$ cat src/rtl/mem_bus_arbiter.sv
// N-master arbiter for the shared console memory bus: fixed or round-robin, bus lock, read return.
// Optional per-master grant counters are built when ARB_GRANT_COUNT_EN is defined.
module mem_bus_arbiter #(
  parameter int unsigned NUM_MASTERS = 3,
  parameter int unsigned ADDR_W      = 16,
  parameter int unsigned DATA_W      = 8,
  parameter int unsigned RD_LATENCY  = 1,
  parameter int unsigned ARB_MODE    = 0
) (
  input  logic                          clk,
  input  logic                          reset,
  input  logic [NUM_MASTERS-1:0]        req,
  input  logic [NUM_MASTERS-1:0]        lock,
  input  logic [NUM_MASTERS-1:0]        we,
  input  logic [NUM_MASTERS*ADDR_W-1:0] addr,
  input  logic [NUM_MASTERS*DATA_W-1:0] wdata,
  output logic [NUM_MASTERS-1:0]        gnt,
  output logic [NUM_MASTERS-1:0]        rvalid,
  output logic [DATA_W-1:0]             rdata,
  output logic [ADDR_W-1:0]             mem_addr,
  output logic [DATA_W-1:0]             mem_wdata,
  output logic                          mem_we,
  input  logic [DATA_W-1:0]             mem_rdata,
  output logic [NUM_MASTERS*16-1:0]     grant_count
);

  localparam int unsigned IDW = $clog2(NUM_MASTERS);
  localparam logic [IDW-1:0] LAST = IDW'(NUM_MASTERS - 1);

  logic [IDW-1:0] ptr;
  logic [IDW-1:0] owner;
  logic           owner_valid;
  logic [IDW-1:0] win_id;
  logic [IDW-1:0] idx;
  logic           accept;

  logic [RD_LATENCY:0]          rd_vld;
  logic [RD_LATENCY:0][IDW-1:0] rd_id;

  always_comb begin
    gnt    = '0;
    win_id = '0;
    accept = 1'b0;
    idx    = ptr;
    if (owner_valid) begin
      // A held lock shuts out everyone else, even while the owner is idle.
      if (req[owner]) begin
        win_id = owner;
        accept = 1'b1;
      end
    end else if (ARB_MODE == 0) begin
      for (int i = NUM_MASTERS - 1; i >= 0; i--) begin
        if (req[i]) begin
          win_id = IDW'(i);
          accept = 1'b1;
        end
      end
    end else begin
      for (int k = 0; k < NUM_MASTERS; k++) begin
        if (!accept && req[idx]) begin
          win_id = idx;
          accept = 1'b1;
        end
        idx = (idx == LAST) ? '0 : idx + 1'b1;
      end
    end
    if (accept) gnt[win_id] = 1'b1;
  end

  always_ff @(posedge clk or posedge reset) begin
    if (reset) begin
      ptr         <= '0;
      owner       <= '0;
      owner_valid <= 1'b0;
      mem_addr    <= '0;
      mem_wdata   <= '0;
      mem_we      <= 1'b0;
      rd_vld      <= '0;
      rd_id       <= '0;
    end else begin
      mem_we <= 1'b0;
      if (accept) begin
        mem_addr  <= addr[win_id*ADDR_W +: ADDR_W];
        mem_wdata <= wdata[win_id*DATA_W +: DATA_W];
        mem_we    <= we[win_id];
      end
      // Release happens whenever the owner drops lock, whether it is being accepted or idle.
      if (owner_valid) begin
        owner_valid <= lock[owner];
      end else if (accept && lock[win_id]) begin
        owner_valid <= 1'b1;
        owner       <= win_id;
      end
      if (ARB_MODE != 0 && accept && !owner_valid) begin
        ptr <= (win_id == LAST) ? '0 : win_id + 1'b1;
      end
      rd_vld[0] <= accept & ~we[win_id];
      rd_id[0]  <= win_id;
      for (int k = 1; k <= RD_LATENCY; k++) begin
        rd_vld[k] <= rd_vld[k-1];
        rd_id[k]  <= rd_id[k-1];
      end
    end
  end

  always_comb begin
    rvalid = '0;
    if (rd_vld[RD_LATENCY]) rvalid[rd_id[RD_LATENCY]] = 1'b1;
    rdata = rd_vld[RD_LATENCY] ? mem_rdata : '0;
  end

`ifdef ARB_GRANT_COUNT_EN
  logic [NUM_MASTERS-1:0][15:0] cnt;

  always_ff @(posedge clk or posedge reset) begin
    if (reset) begin
      cnt <= '0;
    end else if (accept && cnt[win_id] != 16'hFFFF) begin
      cnt[win_id] <= cnt[win_id] + 16'd1;
    end
  end

  assign grant_count = cnt;
`else
  assign grant_count = '0;
`endif

endmodule

$ cat config.mk
export PLATFORM = asap7
export DESIGN_NAME = mem_bus_arbiter
export DESIGN_NICKNAME = d
export VERILOG_FILES = /design/src/rtl/mem_bus_arbiter.sv
export SDC_FILE = /design/constraint.sdc
export NUM_CORES = 1
export LEC_CHECK = 0
export BUFFER_PORTS_ARGS = -buffer_cell BUFx2_ASAP7_75t_R
export CAP_MARGIN = 40
export CORE_MARGIN = 3
export CORE_UTILIZATION = 46
export CORNER = TC
export DETAILED_ROUTE_END_ITERATION = 7
export HOLD_SLACK_MARGIN = 10.0
export PLACE_DENSITY_LB_ADDON = 0.2
export SYNTH_ARGS = -nofsm -noshare
export SYNTH_HDL_FRONTEND = slang
export SYNTH_SLANG_ARGS = --single-unit
$ cat constraint.sdc
# times in ps, capacitances in fF
create_clock -name clk -period 290 [get_ports clk]
set_clock_uncertainty 15 [all_clocks]
set_input_delay 14.5 -clock clk [delete_from_list [all_inputs] [get_ports clk]]
set_output_delay 14.5 -clock clk [all_outputs]
set_load 1 [all_outputs]
## After elaboration in Yosys (flattened, before gate mapping)

Cells that the tools add are included.

| word-level totals | value |
|---|---|
| word-level logic and storage cells | 50 |
| output and inout bits | 87 |
| input bits | 91 |
| register bits | 34 |

| cells by class | value |
|---|---|
| reduce and logical (&&, ||, !) cells | 4 |
| multiplexer cells | 28 |
| shifts and indexed selects | 2 |
| bitwise operators | 3 |
| order comparisons | 5 |

Operators with widths:

| operator | count |
|---|---|
| 48-bit by 7-bit indexed part select with 16-bit output | 1 |
| 24-bit by 6-bit indexed part select with 8-bit output | 1 |
| 1-bit two-way mux | 14 |
| 2-bit two-way mux | 5 |
| 2-bit by 3-bit < comparator with 1-bit output, second input constant | 3 |
| 1-bit binary-select mux with 2-bit select | 4 |
| 8-bit two-way mux | 1 |
| 3-bit two-way mux | 2 |
| 1-bit demux with 2-bit select | 2 |
| 2-bit by 1-bit >= comparator with 1-bit output, second input constant | 2 |
| 1-bit logical AND | 3 |
| 1-bit NOT | 2 |
| 2-bit AND reduction | 1 |
| 1-bit bitwise AND | 1 |

## Logic depth before layout (Yosys ltp)

Gate-level depths: netlist of run 1.

| logic depth | value |
|---|---|
| word-level depth | 9 |
| gate-level depth with buffers | 8 |
| depth with buffers taken out | 6 |

## Worst setup path before layout of run 1

Ideal clock, no wire load.

| timing path | value |
|---|---|
| path kind | register to register |
| start | register owner[1] |
| end | register mem_addr[10] |
| buffers on the path | 1 |
| stages on the path, launching flop included | 7 |
| data required time | 246.8 ps |
| arrival | 232.3 ps |
| path slack | 14.4 ps |
| clock period less this slack | 275.6 ps |
| setup time | 28.2 ps |
| path through | DFFASRHQNx1 INVx1 OR4x1 AND2x4 BUFx2 AOI211x1 OAI22x1 |

| on the way | value |
|---|---|
| cells in the longest elaborated chain, start to end | 5 |
| elaborated cells on any way between the ends | 7 |
| those cells by class | 1 x shift; 6 x mux |

Ends and longest elaborated chain:

| what | RTL line | source |
|---|---|---|
| start, declared | 31 | `logic [IDW-1:0] owner;` |
| start signal, assigned | 92 | `owner <= win_id;` |
| 1-bit binary-select mux with 2-bit select | 47 | `if (req[owner]) begin` |
| 1-bit two-way mux (implied by the code) | 47 |  |
| 2-bit two-way mux | 47 |  |
| 2-bit two-way mux | 45 | `if (owner_valid) begin` |
| 48-bit by 7-bit indexed part select with 16-bit output | 83 | `mem_addr <= addr[win_id*ADDR_W +: ADDR_W];` |
| end signal, assigned | 83 |  |
| end, declared | 20 | `output logic [ADDR_W-1:0] mem_addr,` |

Parallel ways exist; a longest one is shown, timed or not. The select of a mux whose other input is x is not followed.
A chain may end at the register's enable or synchronous reset.

## Worst setup path after layout of run 1

| timing path | value |
|---|---|
| start | register owner[0] |
| end | output port gnt[0] |

| on the way | value |
|---|---|
| cells in the longest elaborated chain, start to end | 9 |
| elaborated cells on any way between the ends | 12 |
| those cells by class | 2 x order compare; 9 x mux; 1 x reduce/logical |

Ends and longest elaborated chain:

| what | RTL line | source |
|---|---|---|
| 1-bit binary-select mux with 2-bit select | 47 |  |
| 1-bit two-way mux (implied by the code) | 47 |  |
| 2-bit two-way mux | 47 |  |
| 2-bit two-way mux | 45 |  |
| 2-bit by 3-bit < comparator with 1-bit output (implied by the code) / 2-bit by 1-bit >= comparator with 1-bit output (equally long branches) | 67 | `if (accept) gnt[win_id] = 1'b1;` |
| 1-bit logical AND (implied by the code) | 67 |  |
| 1-bit two-way mux (implied by the code) | 67 |  |
| 1-bit demux with 2-bit select | 67 |  |
| 3-bit two-way mux * | 67 |  |
| end, declared | 17 | `output logic [NUM_MASTERS-1:0] gnt,` |

Every way passes the cells marked *; elsewhere a longest branch is shown, timed or not. The select of a mux whose other input is x is not followed.

==> summary by stage, run 1 <==
Outcome
The run finished, with violations left. The final reports fail on negative setup slack.

Global route
Global routing finished with a remaining overflow of 0. Entering global routing, the biggest net connects 35 pins. The via count of the first global-routing pass is 3,696.

Global routing used 7.41% of the available tracks. The first global-routing pass estimated 2120 um of wire.

STA
The minimum period implied by the final worst setup slack is 296 ps. The max-slew violation total from the final report is 0. The final-report setup violation count is 2. In the finished design, the share of the clock period the worst path needs comes to 102%. The headroom to the max-slew limit is 66.7%. In the final timing run, aggregate negative setup slack is -6.94 ps. The final hold violation count is 0. The post-route worst setup slack is -5.71 ps. For this run, the top clock speed supported by timing is 3380 MHz.

The transition time at the pin with the least slew margin is 107 ps. Setup repair after global routing could not meet its margin everywhere.

Route
Using the TritonRoute via totals, the vias-per-cell ratio works out to 5.93. After detailed routing, the M3 layer carries 758 um of wire. The detailed-route DRC error count is 0.

The routed wire length on M4 is 248 um. The first detailed-routing pass took 6 iterations. The via count is 4,423. The detail-routed net length per standard cell is 2.28 um. The final routed wirelength across all metal layers is 1700 um. The residual antenna-violating net count after detailed routing is 0. After detailed routing, the wire length on M2 is 466 um. The iteration-0 DRC count of the detailed router is 67.

Critical path
The kind of cell with the highest combined delay along the critical path is flip-flops. The number of buffers and inverters on the critical path is 3. The worst-path cell with the longest stage delay is DFFASRHQNx1_ASAP7_75t_R.

The type of element launching the critical path is a register. The top fanout value on the critical path is 4. Data on the critical path is required at its endpoint by 261 ps.

The cell that appears most often on the critical path is BUFx3_ASAP7_75t_R. The type of the worst setup path is reg -> out. In this design, the stage delay of the slowest critical-path cell is 74 ps. The worst setup path is captured at an output pin. For the worst setup path, the data arrival time is 266 ps.

The signal on the critical path passes through BUFx3 -> NAND2x1 -> OA22x2 -> BUFx12f -> AND3x1 -> BUFx3.

Finish
In the final layout, flip-flops and latches occupy 12.9 um^2. After filler insertion, the fill cell instance count of the layout stands at 353. Relative to the synthesized area, the layout overhead comes to 73.5%.

The final design area excluding fillers is 67.4 um^2. Cells fill 82.9% of the core in the end. Summing all multi-input logic gate instances after layout gives 18.4 um^2.

The number of non-filler instances in the completed layout is 746. At the end of the flow, the number of nets in the layout was 771. The share of final-layout standard cells stronger than drive strength 1 is 62.2%.

The number of antenna diodes in the final layout is 0.

Floorplanning
In this run the count of I/O pins placed on the die edge is 178. The initial cell density of the core is 47.8%. The area of the core region is 81.3 um^2. The area of the die is 231 um^2. The overall die width is 15.2 um.

The die outline height is 15.2 um. In this run the core area contains 33 standard-cell rows.

Logic synthesis
The flip-flop and latch count after synthesis is 34. The cell area that synthesis handed to floorplanning was 38.8 um^2. The area fraction of the dominant cell type after synthesis is 33.2%.

The count of unique library cells instantiated by Yosys is 30. DFFASRHQNx1_ASAP7_75t_R takes more of the synthesized area than any other cell. Each instance of the synthesized netlist takes up on average 0.131 um^2. For this run, the number of Yosys warnings is 1. The part of the Yosys area used for sequential elements is 33.2%. The most used flip-flop cell after synthesis is DFFASRHQNx1_ASAP7_75t_R. By count the netlist is led by BUFx2_ASAP7_75t_R, INVx1_ASAP7_75t_R, DFFASRHQNx1_ASAP7_75t_R. The cell with the most instances after synthesis is BUFx2_ASAP7_75t_R. Sorting the synthesized cells by area gives the leading types as DFFASRHQNx1_ASAP7_75t_R, AOI211x1_ASAP7_75t_R, BUFx2_ASAP7_75t_R.

Synthesis produced 297 cells. After synthesis, the share of flip-flops with an asynchronous set or reset is 100%.

Power and ir drop
The power density over the cells is 14,800 nW/um^2. The total power of the final layout is 0.000998 W. The worst-case vdd ir drop is 5.51 mV. The leakage power of the design is 53.6 nW.

Placement
The number of port buffers is 129. Counting tap cells, the placed design contains a total of 516 instances. In this run the cell area measured after placement is 49.4 um^2. The post-DP HPWL is 1130 um. The final RePlAce weighted congestion is 0.546.

Clock tree
The longest clock path from root to sink contains 2 buffers. The cell sitting at the root of the clock tree is a BUFx2_ASAP7_75t_R. The clock slew at the register clock pins of the worst setup and hold paths is 29 ps. In this run the number of H-tree levels came out at 2. The number of clock buffers added by TritonCTS is 5. The later pin in the worst-skew pair is clocked with a latency of 50 ps. The CTS sink count is 34. TritonCTS built the clock tree.

Flow run
Max-cap violations in this run came to 0.

Min path
The tightest min-delay check is of the in -> reg type.
## placed cells by master, fill, tap and decap left out, drive strengths merged
cell,synthesis,layout
AND2,11,12
AND3,11,11
AND4,1,1
AO21,3,3
AO32,2,2
AOI21,1,1
AOI211,25,25
BUF,70,371
DFFASRHQN,34,34
INV,42,43
NAND2,5,5
NOR2,1,1
OA21,26,26
OA211,3,3
OA22,1,1
OAI21,24,24
OAI22,24,24
OR2,3,3
OR3,5,5
OR4,2,2
OR5,1,1
TIEHI,1,34
TIELO,1,48
## power by group
part           leakage (nW)  switching (W)  internal (W)
Combinational          47.3       0.000322      0.000325
Sequential             5.86      0.0000503      0.000232
Clock                 0.477      0.0000441     0.0000244
## logic make-up after synthesis
logic type,count (synthesis),share of synthesized area (%)
flip-flops,34,33.2
AO/OA/AOI/OAI,109,37.2
buffers and inverters,112,20.0
AND/OR/NAND/NOR,40,9.38
other,2,0.225
## area by class of cell
| type | instances | share of cell area, % |
|---|---|---|
| well taps | 66 | 2.86 |
| flip-flops and latches | 34 | 19.1 |
| multi-input cells | 150 | 27.3 |
| repair buffers | 364 | 41.6 |
| inverters | 42 | 2.88 |
| repair inverters | 1 | 0.130 |
| clock buffers | 7 | 0.757 |
| tie cells | 82 | 5.32 |
## repair_timing
| action | CTS | global route |
|---|---|---|
| resized for setup | 5 | 11 |
| hold buffers | 108 | 95 |
| hold endpoints to repair | 64 | 25 |
| setup buffers | 11 | 6 |
| setup endpoints to repair | 3 | 21 |
| gates cloned | 3 | 0 |
| pin swaps | 6 | 8 |
## through the flow
| step | hold slack (ps) | setup WS (ps) |
|---|---|---|
| floorplan | 7.32 | 14.4 |
| global placement | 26.1 | 14.8 |
| detailed placement | 26.8 | 12.3 |
| CTS | -27.0 | -7.41 |
| global route | 12.5 | -16.0 |
| finish | 13.2 | -5.71 |
## worst paths after layout
kind	to	slack (ps)	cells after the start	startpoint
worst min-delay path	owner[1]	13	5	lock[1]
worst max-delay path	gnt[0]	-6	6	owner[0]
max in group asynchronous	mem_addr[9]	209	5	reset
min in group asynchronous	mem_addr[3]	15	5	reset
worst max register to register	mem_wdata[1]	-1	8	owner[0]
worst min register to register	rd_id[3]	30	1	rd_id[1]
## routing by layer
metal  global-route usage, %  up-vias
M1                         -     1651
M2                      11.9     2254
M3                      14.0      395
M4                      5.03      121
M5                      5.87        2
M6                         0        0
M7                         0        -
## flip-flops by register name, summed over array words and instances (netlist names)
name,cells
owner,2
mem_we,1
owner_valid,1
mem_addr,16
mem_wdata,8
rd_vld,2
rd_id,4
## worst reg2reg max path: stages, from the launching register on
cell                     delay (ps)
DFFASRHQNx1_ASAP7_75t_R          72
BUFx3_ASAP7_75t_R                27
AO21x1_ASAP7_75t_R               19
AO32x2_ASAP7_75t_R               31
BUFx6f_ASAP7_75t_R               18
BUFx3_ASAP7_75t_R                34
OAI21x1_ASAP7_75t_R              19
BUFx2_ASAP7_75t_R                23
OAI22x1_ASAP7_75t_R              15
No activity file was read; power rests on OpenSTA's default activity.
==> run 2: changes to the inputs <==
Settings changed: CORE_ASPECT_RATIO from default to 0.75.
==> run 2 against run 1 <==
Effect of this change: the run still ends with negative setup slack unresolved; sequential share of layout area decreased by 0.13 points; total power increased by 4.8%; flip-flop and latch count unchanged; combinational power increased by 3.2%; utilization increased by 1.9 points.
==> summary by stage, run 2 (synthesis gave the netlist of run 1 again) <==
Critical path
The reg2reg setup slack is 2 ps (+3 ps). STA classifies the critical path endpoint as an output pin. The worst setup path is launched from a register. The critical path is of the reg -> out type. The worst register-to-register path ends at mem_addr[14]. The data arrival time of the critical path came to 263 ps (-3 ps).

The number of cells traversed by the worst register-to-register path is 8 (unchanged). The required time of the critical path was 261 ps (about the same). The launch instance of the worst register-to-register path is owner_valid.

The top fanout value on the critical path is 4 (unchanged).

STA
The final hold slack is 11.3 ps (-1.91 ps). The share of the clock period used by the worst path is 101% (-0.96 points). The headroom to the max-slew limit is 62.5% (-4.2 points).

The maximum clock frequency is 3410 MHz (+0.95%). The final-report setup violation count is 2 (unchanged). The final hold violation count was 0 (unchanged). The minimum period implied by the final worst setup slack is 293 ps (-2.78 ps). The post-route worst setup slack is -2.93 ps (+2.78 ps).

Setup repair after global routing could not meet its margin everywhere. The transition time at the pin with the least slew margin came to 120 ps (+13.3 ps). The max-slew violation total from the final report was 0 (unchanged).

Power and ir drop
The total power of the final layout is 0.00105 W (+4.8%). The leakage power of the design is 55.2 nW (+2.8%). The worst-case vdd ir drop was 7.05 mV (+28%).

The power density over the cells is 15,400 nW/um^2 (+4.1%).

Finish
The library cell used most frequently in the layout, excluding fill and tap cells, is BUFx2_ASAP7_75t_R. The area added between synthesis and finish is 74.7%. The number of antenna repair diodes is 0 (unchanged). The register with the most flip-flops is mem_addr. The post-layout net count is 771 (unchanged). The share of the core filled with cells in the final layout is 84.8% (+1.9 points). The final design area excluding fillers is 67.8 um^2 (+0.67%).

The top cell types in the final layout, fill and taps aside, are BUFx2_ASAP7_75t_R, TIELOx1_ASAP7_75t_R, INVx1_ASAP7_75t_R. The number of flip-flops under the largest register name is 16 (unchanged). The largest registers in the layout are mem_addr: 16 flops, mem_wdata: 8 flops, rd_id: 4 flops. The fill cell instance count of the final layout was 330 (-6.5%). The share of final-layout standard cells stronger than drive strength 1 is 62.1% (-0.091 points).

Clock tree
The CTS sink count is 34 (unchanged). The number of buffers inserted during clock tree synthesis is 5 (unchanged). The clock slew at the register clock pins of the worst setup and hold paths was 37 ps (+8 ps).

The insertion delay of the later-clocked pin in the worst-skew pair was 54 ps (+3 ps). The CTS H-tree depth is 2 (unchanged). The clock tree from TritonCTS is done. The cell sitting at the root of the clock tree is a BUFx2_ASAP7_75t_R. The maximum clock insertion buffer count came to 2 (unchanged).

Global route
The global-route track usage on M3 is 13.7% (-0.27 points). The total overflow reported by the global router was 0 (unchanged). The M4 track utilization from global routing came to 4.92% (-0.10 points). The largest net degree at the start of global routing is 35 (unchanged). The overall global routing resource usage is 7.47% (+0.058 points).

The routing usage on M2 is 13.4% (+1.5 points). The wire length of the first global-routing pass was 2180 um (+2.7%). The most crowded layer after global routing is M3. The via count of the first global-routing pass was 3,777 (+2.2%).

Min path
The number of stages on the worst hold path came to 6 (+1). The hold path startpoint is wdata[8]. The kind of path behind the tightest hold check is in -> reg. The sink of the worst hold path is mem_wdata[0].

Route
The iteration-0 DRC count of the detailed router is 64 (-4.5%). The mean number of vias per cell is 6.05 (+2.0%). The final routed wirelength across all metal layers is 1770 um (+4.1%). The detail-routed net length per standard cell is 2.40 um (+5.4%). The residual antenna-violating net count after detailed routing is 0 (unchanged).

The total iterations of the first detailed-routing run is 3 (-3). The detailed-route DRC error count is 0 (unchanged). The via count is 4,457 (+0.77%).

Floorplanning
The initial cell density of the core came to 48.5% (+0.77 points). The overall die width was 16.6 um (+9.4%). The number of top-level pins is 178 (unchanged).

The die outline height is 14.0 um (-8.1%). The area of the die is 232 um^2 (+0.51%). The area of the core region is 80.0 um^2 (-1.6%).

The number of placement rows is 28 (-15%).

Placement
The total placed instance area is 49.3 um^2 (-0.30%). The final RePlAce weighted congestion is 0.528 (-3.3%). The number of port buffers is 129 (unchanged). The post-DP HPWL came to 1120 um (-0.90%).

Outcome
The flow ran to the end, but the final reports show violations. The checks that failed: negative setup slack.

Flow run
The number of max-capacitance violations reported was 0 (unchanged).
-- run 2: cell types whose count changed in the layout (fill, tap and decap cells not counted) --
cell	delta
BUFx10_ASAP7_75t_R	+1
BUFx12f_ASAP7_75t_R	+2
BUFx2_ASAP7_75t_R	-1
BUFx3_ASAP7_75t_R	-3
BUFx4_ASAP7_75t_R	-1
BUFx6f_ASAP7_75t_R	+2
BUFx8_ASAP7_75t_R	+1
INVx1_ASAP7_75t_R	+1
INVx2_ASAP7_75t_R	-1
-- run 2: how the worst max path moves through the flow --
| stage | start | endpoint | slack (ps) | cells past startpoint |
|---|---|---|---|---|
| global placement | owner[0] | gnt[0] | 18 | 5 |
| CTS | owner_valid | gnt[0] | -7 | 5 |
| detailed placement | owner[1] | mem_addr[0] | 15 | 6 |
| floorplan | owner[1] | mem_addr[10] | 14 | 6 |
| global route | owner_valid | gnt[0] | -11 | 5 |
| finish | owner_valid | gnt[0] | -3 | 5 |
-- run 2: worst max-delay path, stage by stage, from the launching register on --
cell and delay, ps:
DFFASRHQNx1_ASAP7_75t_R 78, BUFx3_ASAP7_75t_R 29, OR4x1_ASAP7_75t_R 38, AND2x6_ASAP7_75t_R 28, AND3x1_ASAP7_75t_R 17, BUFx3_ASAP7_75t_R 18
-- run 2: metal layers --
layer	vias up	routed length, um
M6	0	0
M1	1652	-
M4	137	231
M5	4	205
M2	2269	512
M7	-	0
M3	395	820
-- run 2: power breakdown --
group	switching [W]	internal [W]	leakage [nW]	total [W]
combinational	0.000329	0.000339	48.3	0.000668
sequential	0.0000500	0.000232	5.86	0.000282
clock	0.0000503	0.0000451	0.989	0.0000954
total	0.000430	0.000616	55.2	0.00105
-- run 2: area by class of cell --
cell class / count / area, um^2 / share of cell area [%]
inverters: 42 / 1.92 / 2.84
clock buffers: 7 / 0.744 / 1.10
well taps: 56 / 1.63 / 2.41
repair buffers: 365 / 28.6 / 42.1
multi-input cells: 150 / 18.4 / 27.1
clock inverters: 1 / 0.0875 / 0.129
flip-flops and latches: 34 / 12.9 / 19.0
tie cells: 82 / 3.59 / 5.29
-- run 2: what timing repair did --
item                                   4_1_cts  5_1_grt
setup endpoints to repair                    3       29
hold buffers                               107       97
endpoints found under the hold margin       64       25
resized for setup                            5       20
gates cloned                                 2        0
pin swaps                                    5        4
setup buffers                               10        7
-- run 2: metrics by stage --
step | setup WS (ps) | setup TNS, ps | std cells
finish | -2.93 | -3.94 | 737
global route | -11.4 | -32.6 | 737
CTS | -6.58 | -10.5 | 634
detailed placement | 14.8 | 0 | 507
global placement | 18.4 | 0 | 507
floorplan | 14.4 | 0 | 377
==> run 3: changes to the inputs <==
Settings changed: RECOVER_POWER from default to 50.
==> run 3 against run 2 <==
Effect of this change: combinational power about the same; the flow still finishes with violations (negative setup slack); sequential power about the same; via count about the same.
==> summary by stage, run 3 (synthesis gave the netlist of run 1 again) <==
Outcome
The run finished, with violations left. The final reports fail on negative setup slack.

Finish
The register with the most flip-flops is mem_addr. The share of final-layout standard cells stronger than drive strength 1 is 62.1% (unchanged). The largest registers in the layout are mem_addr: 16 flops, mem_wdata: 8 flops, rd_id: 4 flops. The number of antenna repair diodes is 0 (unchanged).

The post-layout net count came to 771 (unchanged). The number of flip-flops under the largest register name is 16 (unchanged). The area added between synthesis and finish is 74.6% (about the same). Leaving out fill and tap cells, the most frequent cell in the layout is BUFx2_ASAP7_75t_R. The library cells used most frequently in the layout, excluding fill and tap cells, are BUFx2_ASAP7_75t_R, TIELOx1_ASAP7_75t_R, INVx1_ASAP7_75t_R. The share of the core filled with cells in the final layout is 84.8% (about the same).

Floorplanning
The initial cell density of the core came to 48.5% (unchanged). The area of the die is 232 um^2 (unchanged). The number of placement rows is 28 (unchanged). The die outline height is 14.0 um (unchanged). The number of top-level pins is 178 (unchanged).

The overall die width came to 16.6 um (unchanged). The area of the core region came to 80.0 um^2 (unchanged).

Route
The detailed-route DRC error count is 0 (unchanged). The mean number of vias per cell is 6.04 (about the same). The final routed wirelength across all metal layers was 1770 um (about the same).

The iteration-0 DRC count of the detailed router is 60 (-6.3%). The residual antenna-violating net count after detailed routing is 0 (unchanged). The detail-routed net length per standard cell is 2.40 um (about the same). The via count is 4,455 (-0.045%).

The total iterations of the first detailed-routing run is 3 (unchanged).

STA
The post-route worst setup slack is -2.93 ps (unchanged). The share of the clock period used by the worst path is 101% (unchanged). The setup TNS is -3.94 ps (unchanged). The maximum clock frequency came to 3410 MHz (unchanged). Setup repair after global routing could not meet its margin everywhere. The final hold slack was 11.3 ps (unchanged). The minimum period implied by the final worst setup slack is 293 ps (unchanged). The max-slew violation total from the final report is 0 (unchanged). The headroom to the max-slew limit is 47.9% (-15 points). The final hold violation count is 0 (unchanged). The final-report setup violation count is 2 (unchanged). The transition time at the pin with the least slew margin is 167 ps (+46.7 ps).

Global route
The overall global routing resource usage is 7.47% (unchanged). The largest net degree at the start of global routing is 35 (unchanged). The via count of the first global-routing pass is 3,777 (unchanged). The wire length of the first global-routing pass was 2180 um (unchanged). The total overflow reported by the global router is 0 (unchanged).

Placement
The post-DP HPWL came to 1120 um (unchanged). The minimum setup slack after placement is 14.8 ps (unchanged). The final RePlAce weighted congestion is 0.528 (unchanged). The number of port buffers was 129 (unchanged).

Power and ir drop
The leakage power of the design is 55.1 nW (about the same). The power density over the cells is 15,400 nW/um^2 (about the same). The total power of the final layout is 0.00105 W (about the same). The worst-case vdd ir drop came to 7.05 mV (about the same).

Critical path
The destination of the critical timing path is gnt[0]. The data arrival time of the critical path is 263 ps (about the same). The critical path is of the reg -> out type.

The required time of the critical path is 261 ps (about the same). The top fanout value on the critical path is 4 (unchanged). The destination of the worst register-to-register timing path is mem_addr[14]. In this run the critical register-to-register path is launched from owner_valid. The number of cells traversed by the worst register-to-register path is 8 (unchanged). The reg2reg setup slack is 2 ps (about the same). The worst setup path startpoint is owner_valid. The kind of end point of the critical path is an output pin.

STA classifies the critical path startpoint as a register.

Flow run
The number of max-capacitance violations reported is 0 (unchanged).

Clock tree
The number of buffers inserted during clock tree synthesis is 5 (unchanged). The CTS sink count was 34 (unchanged). The tree is rooted in a BUFx2_ASAP7_75t_R.

The insertion delay of the later-clocked pin in the worst-skew pair is 54 ps (about the same). The CTS H-tree depth is 2 (unchanged). The clock tree from TritonCTS is done. The clock slew at the register clock pins of the worst setup and hold paths is 37 ps (about the same). The maximum clock insertion buffer count is 2 (unchanged).

Min path
The worst hold path belongs to the class in -> reg.
-- run 3: changes by cell type in the layout (fill, tap and decap cells not counted) --
cell	before	now
BUFx3_ASAP7_75t_R	20	19
BUFx2_ASAP7_75t_R	336	337
-- run 3: routing by layer --
metal | track usage, % | up-vias | wire length (um) | part of all wire [%]
M5 | 4.96 | 4 | 205 | 12
M1 | - | 1652 | - | -
M2 | 13.4 | 2269 | 512 | 29
M3 | 13.7 | 393 | 820 | 46
M6 | 0 | 0 | 0 | 0
M4 | 4.92 | 137 | 231 | 13
M7 | 0 | - | 0 | 0
-- run 3: how the worst min path moves through the flow --
stage / startpoint / end / slack [ps] / cells past startpoint
floorplan: addr[42] / mem_addr[10] / 7 / 2
global placement: addr[47] / mem_addr[15] / 26 / 3
detailed placement: addr[43] / mem_addr[11] / 26 / 3
CTS: wdata[5] / mem_wdata[5] / -29 / 3
global route: wdata[23] / mem_wdata[7] / 10 / 6
finish: wdata[8] / mem_wdata[0] / 11 / 6
-- run 3: timing repair --
item	CTS	global route
hold buffers	107	97
cloned	2	0
setup buffers	10	7
hold endpoints to repair	64	25
pin swaps	5	4
gates resized for setup	5	20
setup endpoints to repair	3	29
-- run 3: per-stage QoR --
stage	std cells	area, um^2
floorplan	377	42.3
global placement	507	49.3
finish	737	67.8
CTS	634	59.3
global route	737	67.8
detailed placement	507	49.3
-- run 3: power breakdown --
group	total (W)	switching (W)	leakage (nW)	internal [W]
Combinational	0.000668	0.000329	48.3	0.000339
Clock	0.0000954	0.0000503	0.989	0.0000451
Sequential	0.000282	0.0000500	5.86	0.000232
Total	0.00105	0.000430	55.1	0.000616
-- run 3: critical path: stages, from the launching register on --
cell and delay (ps):
DFFASRHQNx1_ASAP7_75t_R 78, BUFx3_ASAP7_75t_R 29, OR4x1_ASAP7_75t_R 38, AND2x6_ASAP7_75t_R 28
AND3x1_ASAP7_75t_R 17, BUFx3_ASAP7_75t_R 18
-- run 3: layout make-up --
class,instances,area [um^2]
clock inverters,1,0.0875
flip-flops and latches,34,12.9
clock buffers,7,0.744
repair buffers,365,28.6
tie cells,82,3.59
well taps,56,1.63
multi-input cells,150,18.4
inverters,42,1.92
fillers,331,12.2
